File: src/rtl/backtrack_sequencer.sv
// backtrack_sequencer: passes joystick frames to the servos and runs a timed
// reverse/turn/cooldown recovery manoeuvre whenever a debounced bumper is hit.
module backtrack_sequencer #(
    parameter int         TICK_DIV    = 100000,
    parameter int         DEBOUNCE_MS = 20,
    parameter int         REVERSE_MS  = 2000,
    parameter int         TURN_MS     = 1500,
    parameter int         COOLDOWN_MS = 500,
    parameter logic [7:0] REV_SPEED   = 8'd64,
    parameter logic [7:0] STEER_L     = 8'd0,
    parameter logic [7:0] STEER_R     = 8'd255
) (
    input  logic       clk,
    input  logic       rst_n,
    input  logic       x_bumper,
    input  logic       y_bumper,
    input  logic [7:0] joy_x,
    input  logic [7:0] joy_y,
    input  logic       joy_valid,
    output logic [7:0] steer_pos,
    output logic [7:0] drive_pos,
    output logic       cmd_valid,
    output logic       backtrack_active,
    output logic [1:0] state_o
);
    typedef enum logic [1:0] {MANUAL, REVERSE, TURN, COOLDOWN} state_t;

    localparam int MAX_MS = (REVERSE_MS > TURN_MS) ?
                            ((REVERSE_MS > COOLDOWN_MS) ? REVERSE_MS : COOLDOWN_MS) :
                            ((TURN_MS > COOLDOWN_MS) ? TURN_MS : COOLDOWN_MS);
    localparam int PW = $clog2(MAX_MS + 1);
    localparam int TW = $clog2(TICK_DIV + 1);
    localparam int DW = $clog2(DEBOUNCE_MS + 1);
    localparam logic [7:0]    CENTER   = 8'd128;
    localparam logic [PW-1:0] REV_END  = PW'(REVERSE_MS - 1);
    localparam logic [PW-1:0] TURN_END = PW'(TURN_MS - 1);
    localparam logic [PW-1:0] COOL_END = PW'(COOLDOWN_MS - 1);

    logic [TW-1:0]         pre;
    logic                  tick;
    logic [1:0]            s1, s2, deb;
    logic [1:0][DW-1:0]    cnt;
    logic                  deb_q, hit, done;
    state_t                state;
    logic [PW-1:0]         phase, phase_end;
    logic [7:0]            dir;

    assign tick      = pre == TW'(TICK_DIV - 1);
    assign hit       = (|deb) & ~deb_q;
    assign phase_end = state == REVERSE ? REV_END : state == TURN ? TURN_END : COOL_END;
    assign done      = tick && phase == phase_end;
    assign state_o   = state;

    // bit 0 carries x_bumper, bit 1 carries y_bumper through sync and debounce
    always_ff @(posedge clk or negedge rst_n) begin
        if (!rst_n) begin
            pre   <= '0;
            s1    <= '0;
            s2    <= '0;
            deb   <= '0;
            cnt   <= '0;
            deb_q <= 1'b0;
        end else begin
            pre   <= tick ? '0 : pre + 1'b1;
            s1    <= {y_bumper, x_bumper};
            s2    <= s1;
            deb_q <= |deb;
            for (int i = 0; i < 2; i++) begin
                if (s2[i] == deb[i])
                    cnt[i] <= '0;
                else if (tick) begin
                    cnt[i] <= cnt[i] == DW'(DEBOUNCE_MS - 1) ? '0 : cnt[i] + 1'b1;
                    if (cnt[i] == DW'(DEBOUNCE_MS - 1))
                        deb[i] <= ~deb[i];
                end
            end
        end
    end

    always_ff @(posedge clk or negedge rst_n) begin
        if (!rst_n) begin
            state            <= MANUAL;
            phase            <= '0;
            dir              <= STEER_L;
            steer_pos        <= CENTER;
            drive_pos        <= CENTER;
            cmd_valid        <= 1'b0;
            backtrack_active <= 1'b0;
        end else begin
            cmd_valid <= 1'b0;
            if (hit && state != COOLDOWN) begin
                // re-hit in REVERSE restarts timing but leaves outputs unchanged
                state            <= REVERSE;
                phase            <= '0;
                dir              <= (deb[1] && !deb[0]) ? STEER_R : STEER_L;
                steer_pos        <= CENTER;
                drive_pos        <= REV_SPEED;
                cmd_valid        <= state != REVERSE;
                backtrack_active <= 1'b1;
            end else if (state == MANUAL) begin
                if (joy_valid) begin
                    steer_pos <= joy_x;
                    drive_pos <= joy_y;
                    cmd_valid <= 1'b1;
                end
            end else if (done) begin
                phase            <= '0;
                state            <= state == REVERSE ? TURN : state == TURN ? COOLDOWN : MANUAL;
                steer_pos        <= state == REVERSE ? dir : CENTER;
                drive_pos        <= state == REVERSE ? REV_SPEED : CENTER;
                cmd_valid        <= state != COOLDOWN;
                backtrack_active <= state != COOLDOWN;
            end else if (tick) begin
                phase <= phase + 1'b1;
            end
        end
    end
endmodule

File: config.mk
export PLATFORM = ihp-sg13g2
export DESIGN_NAME = backtrack_sequencer
export DESIGN_NICKNAME = d
export VERILOG_FILES = /design/src/rtl/backtrack_sequencer.sv
export SDC_FILE = /design/constraint.sdc
export NUM_CORES = 1
export LEC_CHECK = 0
export ABC_AREA = 1
export BUFFER_PORTS_ARGS = -buffer_cell sg13g2_buf_1
export CAP_MARGIN = 20
export CORE_MARGIN = 20
export CORE_UTILIZATION = 52
export CTS_CLUSTER_SIZE = 6
export DETAILED_ROUTE_END_ITERATION = 7
export GPL_ROUTABILITY_DRIVEN = 0
export GPL_TIMING_DRIVEN = 0
export MAX_ROUTING_LAYER = Metal4
export PLACE_DENSITY = 0.83
export SLEW_MARGIN = 20
export SYNTH_ARGS = -nofsm -noshare
export SYNTH_HDL_FRONTEND = slang
export SYNTH_SLANG_ARGS = --single-unit
export TNS_END_PERCENT = 5
File: constraint.sdc
create_clock -name clk -period 2.09 [get_ports clk]
set_input_delay 0.418 -clock clk [delete_from_list [all_inputs] [get_ports clk]]
set_output_delay 0.418 -clock clk [all_outputs]
set_load 0.05 [all_outputs]
==> results.cfg, run 1 <==
[synthesis]
yosys_most_used_dff = dfrbpq_1
synth_top_area_share_pct = 57.8
synthTopCellsByArea = dfrbpq_1 (58%), nand2_1 (6.4%), inv_1 (5.8%)
ys_seq_elements = 66
yosysSeqAreaShare_pct = 57.8
syn_nets = 371
synthTopCellsByCount = dfrbpq_1 (66), inv_1 (60), nand2_1 (49), nor2_1 (41), o21ai_1 (34)
synth-compound-area-share_pct = 9.21
synthMuxAreaShare_pct = 0
synth_comb_area_leader = simple AND/OR/NAND/NOR gates
synth_area_leader_cell = dfrbpq_1
synth_cell_type_count = 27
yosysWarnings = 1
synthesis.area_sq_um = 5590
yosysMostFrequentCell = dfrbpq_1
syn_area_per_cell_sq_um = 16.0
yosys.area_share.simple_pct = 23.2
synth-xor-area-share_pct = 2.85
syn_inst = 350

[cts]
cts.sinks = 66
post_cts_resize_count = 0
clk_latency_ps = 330
post-cts-setup-buffers = 0
ctsHoldBuffers = 0
cts.clk_slew.worst_paths_ps = 30
cts_max_path_buffers = 2
h-tree-depth = 4
cts_tree = done
cts-root-buf = buf_4
cts_buffers = 17

[floorplan]
nWellTaps = 0
die_x_um = 144
core-area_sq_um = 10100
ioPinCount = 41
die_area_sq_um = 20700
rows = 26
initial_core_util_pct = 55.2
dieHeight_um = 144

[route]
via_per_inst = 5.77
ant_nets = 0
routed_wl_mm = 9.35
initialDrtViolationCount = 131
post_drt_wl_per_cell_um = 21.3
vias = 2527
first_pass_iters = 4
drc = 0

[cells_and_area]
nNetsFinal = 447
drive_gt1_share_pct = 6.62
area_growth_syn_to_layout_pct = 15.9
num_antenna_cells = 0
fin_cells = 438

[power_and_ir_drop]
combPwrFrac_pct = 4.6
p_leak_nw = 262
finalPower_mw = 2.83
p_clk_share_pct = 34.0
switchingPower_uw = 471
powerDensity_nw_per_um2 = 436
vdd_drop_max_uv = 4540
p_seq_share_pct = 61.4
p_sw_share_pct = 16.7
power.internal_mw = 2.35

[placement]
portBuffers = 40
post-place-cells = 407
hpwl_mm = 6.97

[hold_path]
hold_class = input pin to register

[global_route]
grt_overflow = 0
grt_max_degree = 17
grt_pass1_wl_mm = 14.9
antenna_found_initial = 0
first_global_vias = 2524
grt_util_all_layers_pct = 9.09

[sta]
final-setup-viol-count = 0
max_clock_freq_mhz = 535
layout_worst_path_cycle_share_pct = 89.5
min_period_ps = 1870
relSlewSlack_pct = 88.4
hold_viol = 0
worstMarginPinSlew_ps = 291
drv_fanout = 1
rsz0062_at_grt = false
finalMaxSlewViolations = 0
worst_clock_skew_ps = 4.08

[worst_setup_path]
cp.required_ps = 2290
cp_max_fo = 8
crit_type = register to register
cp-start-kind = register
crit_path_end_kind = register
arrival_ps = 2070

[outcome]
violations = max-fanout violations
status = finished, violations left

[run]
maxCapViolCount = 0
## metal layers
layer | vias up | routed length, um | track usage, %
Metal2 | 1146 | 5340 | 17.7
Metal4 | 0 | 187 | 0
Metal1 | 1346 | - | -
Metal3 | 35 | 3820 | 9.48
Metal5 | - | 0 | -
## sequential cells by signal (all words and copies together), names as in the netlist
register / cells
pre: 17
phase: 11
cnt: 10
drive_pos: 8
steer_pos: 8
deb: 2
s1: 2
s2: 2
state_o: 2
backtrack_active: 1
cmd_valid: 1
deb_q: 1
dir: 1
## worst max-delay path, cell delays in order, from the launching register on
cell and delay (ps):
dfrbpq_1 210, inv_1 60, nor4_1 150, nand4_1 180
nor3_1 150, nand2_2 130, inv_1 70, nand2_1 60
nand2_1 110, nand2_2 110, nand2_2 110, buf_4 130
buf_1 190, a21oi_1 90
## layout by cell type (no fill, tap or decap)
cell type / count
nor4_1: 4
xnor2_1: 8
a221oi_1: 1
buf_2: 1
nor2b_2: 1
nand3_1: 6
xor2_1: 3
and3_1: 3
and2_1: 3
nor3_1: 25
a22oi_1: 3
o21ai_1: 34
nand2_1: 47
nand4_1: 6
dfrbpq_1: 66
nor3_2: 3
buf_1: 59
buf_8: 17
nand2b_2: 1
buf_4: 2
inv_1: 74
a21oi_1: 12
nor2_1: 41
nand2b_1: 2
nor2b_1: 8
nand2_2: 4
a21o_1: 4
## layout make-up
type	instances	area, sq um
buffer	5	61.7
clock buffer	17	392
clock inverter	14	76.2
fill	504	3660
inverter	60	327
multi-input combinational	219	1980
sequential	66	3230
timing repair buffer	57	414
## through the flow
stage	cell area [sq um]	util, %	TNS, ps	hold slack, ps	setup slack, ps
2_1_floorplan	5590	-	0	184	621
3_3_place_gp	5880	58.0	-7100	185	-122
3_5_place_dp	6010	59.2	0	186	133
4_1_cts	6480	63.8	0	159	84.5
5_1_grt	6480	63.9	0	136	35.7
6_report	6480	63.9	0	169	220
## cells by family after synthesis
logic type                Yosys count
AOI/OAI and AO/OA                  54
xor gates and xnor gates           11
buffers and inverters              65
DFF                                66
and+or+nand+nor                   154
## path summary, 6_finish.rpt
| path | startpoint | end | slack, ps | depth (start not counted) |
|---|---|---|---|---|
| worst max-delay path | pre[4] | drive_pos[6] | 220 | 13 |
| worst min-delay path | y_bumper | s1[1] | 170 | 1 |
| min in group asynchronous | rst_n | pre[11] | 420 | 2 |
| worst max register to register | pre[4] | drive_pos[6] | 220 | 13 |
| worst min register to register | s1[0] | s2[0] | 190 | 0 |
| max in group asynchronous | rst_n | phase[2] | 1030 | 4 |
## power groups by stage
stage / logic, mW / registers, mW / clock network, mW
after global placement: 0.122 / 1.75 / 0
after CTS: 0.132 / 1.73 / 0.977
final: 0.130 / 1.73 / 0.962
after floorplan: 0.0365 / 1.79 / 0
after detailed placement: 0.130 / 1.75 / 0
after global routing: 0.141 / 1.73 / 1.03
Power figures use the tool's default switching activity.
==> run 2, diff against run 1 <==
--- a/config.mk
+++ b/config.mk
@@ -15,7 +15,7 @@
 export GPL_ROUTABILITY_DRIVEN = 0
 export GPL_TIMING_DRIVEN = 0
 export MAX_ROUTING_LAYER = Metal4
-export PLACE_DENSITY = 0.83
+export PLACE_DENSITY = 0.81
 export SLEW_MARGIN = 20
 export SYNTH_ARGS = -nofsm -noshare
 export SYNTH_HDL_FRONTEND = slang
==> run 2 against run 1 <==
  * The flow still finishes with violations (max-fanout violations)
  * Sequential power barely moved
  * Combinational power about the same
  * Maximum frequency down 0.39%
  * First-iteration DRC count grew 34%
  * Worst hold slack worse by 1.8 ps
  * Wire length up 0.79%
  * Register-to-register slack barely moved
  * Worst setup slack lost 7.3 ps
  * Cell count unchanged
  * Die area stayed put
  * Critical path type unchanged
  * Highest routed layer unchanged
==> results.cfg, run 2 (synthesis results as in run 1) <==
[route]
wl_metal4_um = 199
ant_nets = 0
routed_wl_mm = 9.42
metal3_length_mm = 3.84
metal2Wirelength_mm = 5.38
vias = 2482
post_drt_wl_per_cell_um = 21.5
drc = 0
initialDrtViolationCount = 175
top_layer_used = Metal4
first_pass_iters = 4
via_per_inst = 5.67

[cells_and_area]
drive_gt1_share_pct = 7.08
num_antenna_cells = 0
largest_reg_flops = 17
top_register = pre
layout_common_cells = inv_1 (74), dfrbpq_1 (66), buf_1 (58)
nNetsFinal = 447
reg_top3 = pre: 17 flops, phase: 11 flops, cnt: 10 flops
layout_commonest_cell = inv_1
area_growth_syn_to_layout_pct = 16.1

[floorplan]
dieHeight_um = 144
ioPinCount = 41
initial_core_util_pct = 55.2
die_x_um = 144
core-area_sq_um = 10100
nWellTaps = 0
die_area_sq_um = 20700
rows = 26

[worst_setup_path]
crit_type = register to register
arrival_ps = 2090
r2r_cells = 14
cp.required_ps = 2300
cp_max_fo = 8
reg2reg_slack_ps = 210
crit_path_end_kind = register
cp-start-kind = register

[sta]
finalMaxSlewViolations = 0
hold_viol = 0
drv_fanout = 1
layout_worst_path_cycle_share_pct = 89.8
worstMarginPinSlew_ps = 282
setup_ws_ps = 212
worst_clock_skew_ps = 6.70
fin_setup_tns_ps = 0
min_period_ps = 1880
final-setup-viol-count = 0
relSlewSlack_pct = 88.8
max_clock_freq_mhz = 533

[run]
maxCapViolCount = 0

[cts]
cts.clk_slew.worst_paths_ps = 30
cts_max_path_buffers = 2
ctsHoldBuffers = 0
h-tree-depth = 4
cts_tree = done
cts.sinks = 66
clk_latency_ps = 330
cts-root-buf = buf_4
post-cts-setup-buffers = 0
cts_buffers = 17
post_cts_resize_count = 0

[global_route]
grt_overflow = 0
first_global_vias = 2512
grt_pass1_wl_mm = 14.9
grt_max_degree = 17
grt_util_all_layers_pct = 9.02
antenna_found_initial = 0

[outcome]
violations = max-fanout violations
status = finished, violations left

[placement]
hpwl_mm = 7.14
dpl_worst_slack_ps = 54.0
portBuffers = 40

[power_and_ir_drop]
powerDensity_nw_per_um2 = 436
p_leak_nw = 269
vdd_drop_max_uv = 4210

[hold_path]
hold_class = input pin to register
hold_path_depth = 1
## run 2: changes by cell type in the layout (fill, tap and decap cells not counted)
cell    previous run  this run
buf_2              1         2
nor4_2             0         1
nor4_1             4         3
buf_1             59        58
## run 2: cell type report
cell class	instances	area (sq um)
Buffer	5	61.7
Clock buffer	17	392
Clock inverter	14	76.2
Fill cell	480	3650
Inverter	60	327
Multi-Input combinational cell	219	1990
Sequential cell	66	3230
Timing Repair Buffer	57	415
## run 2: where the power goes
part,total (mW),switching (mW),internal [mW]
Combinational,0.130,0.0966,0.0335
Clock,0.968,0.372,0.596
Sequential,1.73,0.00825,1.73
Total,2.83,0.477,2.36
## run 2: per-layer routing
metal	global-route usage, %	up-vias
Metal5	-	-
Metal2	17.1	1089
Metal4	0.0916	0
Metal3	9.69	41
Metal1	-	1352
## run 2: path summary, 6_finish.rpt
path / start / to
hold / removal: y_bumper / s1[1]
min in group asynchronous: rst_n / steer_pos[5]
setup / recovery: pre[4] / steer_pos[5]
hold reg to reg: s1[0] / s2[0]
max in group asynchronous: rst_n / drive_pos[5]
setup reg to reg: pre[4] / steer_pos[5]
## run 2: stage by stage
stage | utilization, % | hold WS [ps] | area (sq um) | cells | total power, mW
6_report | 64.0 | 167 | 6500 | 438 | 2.83
5_1_grt | 64.0 | 141 | 6500 | 438 | 2.91
4_1_cts | 63.8 | 152 | 6480 | 438 | 2.85
3_5_place_dp | 59.2 | 184 | 6010 | 407 | 1.88
3_3_place_gp | 58.0 | 185 | 5880 | 390 | 1.88
2_1_floorplan | - | 184 | 5590 | 350 | 1.83
## run 2: worst max-delay path, stage by stage, from the launching register on
cell and delay (ps):
dfrbpq_1 210, inv_1 90, nor4_2 160, nand4_1 150, nor3_1 130, nand2_2 130, inv_1 50, nand2_1 50
nand2_1 110, nand2_2 130, nand2_2 120, buf_8 100, buf_1 160, nand2_1 90, o21ai_1 40
==> run 3, diff against run 2 <==
--- a/config.mk
+++ b/config.mk
@@ -5,9 +5,9 @@
 export SDC_FILE = /design/constraint.sdc
 export NUM_CORES = 1
 export LEC_CHECK = 0
-export ABC_AREA = 1
 export BUFFER_PORTS_ARGS = -buffer_cell sg13g2_buf_1
 export CAP_MARGIN = 20
+export CORE_ASPECT_RATIO = 0.75
 export CORE_MARGIN = 20
 export CORE_UTILIZATION = 52
 export CTS_CLUSTER_SIZE = 6
@@ -15,7 +15,7 @@
 export GPL_ROUTABILITY_DRIVEN = 0
 export GPL_TIMING_DRIVEN = 0
 export MAX_ROUTING_LAYER = Metal4
-export PLACE_DENSITY = 0.81
+export PLACE_DENSITY = 0.8
 export SLEW_MARGIN = 20
 export SYNTH_ARGS = -nofsm -noshare
 export SYNTH_HDL_FRONTEND = slang
==> run 3 against run 2 <==
  * The run still ends with max-fanout violations unresolved
  * Combinational power is essentially flat
  * Die area grew 4.8%
  * Synthesized cell count fell by 2.9%
  * Sequential cell count unchanged
  * Worst hold slack got worse by 4.0 ps
  * Largest cell class unchanged
==> results.cfg, run 3 <==
[outcome]
status = finished, violations left
violations = max-fanout violations

[global_route]
grt_busiest_layer = Metal2
grt_pass1_wl_mm = 16.6
grt_overflow = 0
grt_use_metal4_pct = 0
grt_use_metal3_pct = 11.1
grt_max_degree = 17
first_global_vias = 2732
grt_util_all_layers_pct = 9.31
grtUsagemetal2_pct = 16.2
antenna_found_initial = 0

[hold_path]
hold_start = y_bumper
hold_path_depth = 1
holdPathEnd = s1[1]
hold_class = input pin to register

[cts]
cts-root-buf = buf_4
cts_max_path_buffers = 2
ctsHoldBuffers = 0
h-tree-depth = 4
cts_tree = done
post_cts_resize_count = 0
post-cts-setup-buffers = 0
clk_latency_ps = 330
cts_buffers = 17
cts.sinks = 66
cts.clk_slew.worst_paths_ps = 30

[synthesis]
synthTopCellsByCount = dfrbpq_1 (66), nand2_1 (29), nor2_1 (29), a21oi_1 (28), o21ai_1 (21)
synth_area_leader_cell = dfrbpq_1
yosysWarnings = 1
syn_inst = 340
synthTopCellsByArea = dfrbpq_1 (54%), a21oi_1 (4.3%), xnor2_1 (3.7%)
yosysSeqAreaShare_pct = 54.5
syn_area_per_cell_sq_um = 17.5
synthesis.area_sq_um = 5940
synth_cell_type_count = 32
ys_seq_elements = 66
syn_nets = 361
yosys_most_used_dff = dfrbpq_1
yosysMostFrequentCell = dfrbpq_1
synth_top_area_share_pct = 54.5

[sta]
min_period_ps = 1740
final-setup-viol-count = 0
drv_fanout = 1
finalMaxSlewViolations = 0
setup_ws_ps = 354
rsz0062_at_grt = false
fin_setup_tns_ps = 0
relSlewSlack_pct = 86.0
hold_viol = 0
whs_ps = 163
max_clock_freq_mhz = 576
layout_worst_path_cycle_share_pct = 83.1
worst_clock_skew_ps = 4.87
worstMarginPinSlew_ps = 351

[power_and_ir_drop]
vdd_drop_max_uv = 4540
p_leak_nw = 277
powerDensity_nw_per_um2 = 413
finalPower_mw = 2.83

[cells_and_area]
reg_top3 = pre: 17 flops, phase: 11 flops, cnt: 10 flops
design_area_sq_um = 6850
utilization_pct = 64.2
layout_common_cells = buf_1 (68), dfrbpq_1 (66), inv_1 (34)
largest_reg_flops = 17
fin_cells = 433
num_antenna_cells = 0
nFillCells = 539
top_register = pre
area_growth_syn_to_layout_pct = 15.5
nNetsFinal = 442
layout_commonest_cell = buf_1
drive_gt1_share_pct = 5.77

[worst_setup_path]
crit_path_end_kind = register
reg2reg_slack_ps = 350
cp-start-kind = register
crit_type = register to register
cp.required_ps = 2310
arrival_ps = 1950
startpoint = state_o[0]
reg2reg_from = state_o[0]
r2r_cells = 11
cp_max_fo = 8
timing.rr.end = drive_pos[3]

[placement]
post-place-cells = 402
hpwl_mm = 7.80
dpl_worst_slack_ps = 386
place_area_sq_um = 6390
portBuffers = 40

[floorplan]
die_x_um = 163
initial_core_util_pct = 55.6
die_area_sq_um = 21700
core-area_sq_um = 10700
rows = 23
nWellTaps = 0
ioPinCount = 41
dieHeight_um = 133

[route]
post_drt_wl_per_cell_um = 23.6
initialDrtViolationCount = 141
first_pass_iters = 4
routed_wl_mm = 10.2
via_per_inst = 6.11
drc = 0
ant_nets = 0
vias = 2645

[run]
maxCapViolCount = 0
-- run 3: changes by cell type in the layout (fill, tap and decap cells not counted), sizes merged, moves of 12 or more --
cell,change
o21ai,-13
buf,+12
a21oi,+16
nand2,-22
inv,-40
nor3,-22
-- run 3: worst max-delay path by stage --
stage	endpoint	slack [ps]
CTS	steer_pos[7]	370
finish	drive_pos[3]	350
detailed placement	steer_pos[7]	390
global route	drive_pos[3]	200
global placement	phase[8]	-110
floorplan	drive_pos[2]	670
-- run 3: cells by family (layout without fill, tap and decap cells) --
group	Yosys count	count (layout)	share of synthesized area [%]
AO/OA/AOI/OAI	62	62	10.0
XOR/XNOR	25	25	6.11
buffers and inverters	32	125	4.77
flip-flops	66	66	54.5
multiplexers	4	4	1.22
AND/OR/NAND/NOR	151	151	23.4
-- run 3: metal layers --
layer,wire (um),vias up
Metal5,0,-
Metal4,291,0
Metal3,4620,65
Metal2,5300,1188
Metal1,-,1392
-- run 3: layout make-up --
type / count / area [sq um] / share of cell area [%]
Timing Repair Buffer: 62 / 450 / 6.56
Clock buffer: 17 / 392 / 5.72
Sequential cell: 66 / 3230 / 47.2
Clock inverter: 14 / 76.2 / 1.11
Inverter: 20 / 109 / 1.59
Multi-Input combinational cell: 242 / 2420 / 35.3
Buffer: 12 / 174 / 2.54
-- run 3: critical path, stage by stage (launching register included) --
cell,delay (ps)
dfrbpq_1,180
buf_4,90
buf_1,160
nor2b_1,140
nand4_1,140
a22oi_1,260
a221oi_1,140
buf_4,130
buf_16,80
buf_1,140
a22oi_1,120
inv_1,40
-- run 3: where the power goes --
part           switching [mW]  internal (mW)
clock network           0.369          0.596
registers             0.00836           1.73
logic                  0.0930         0.0371
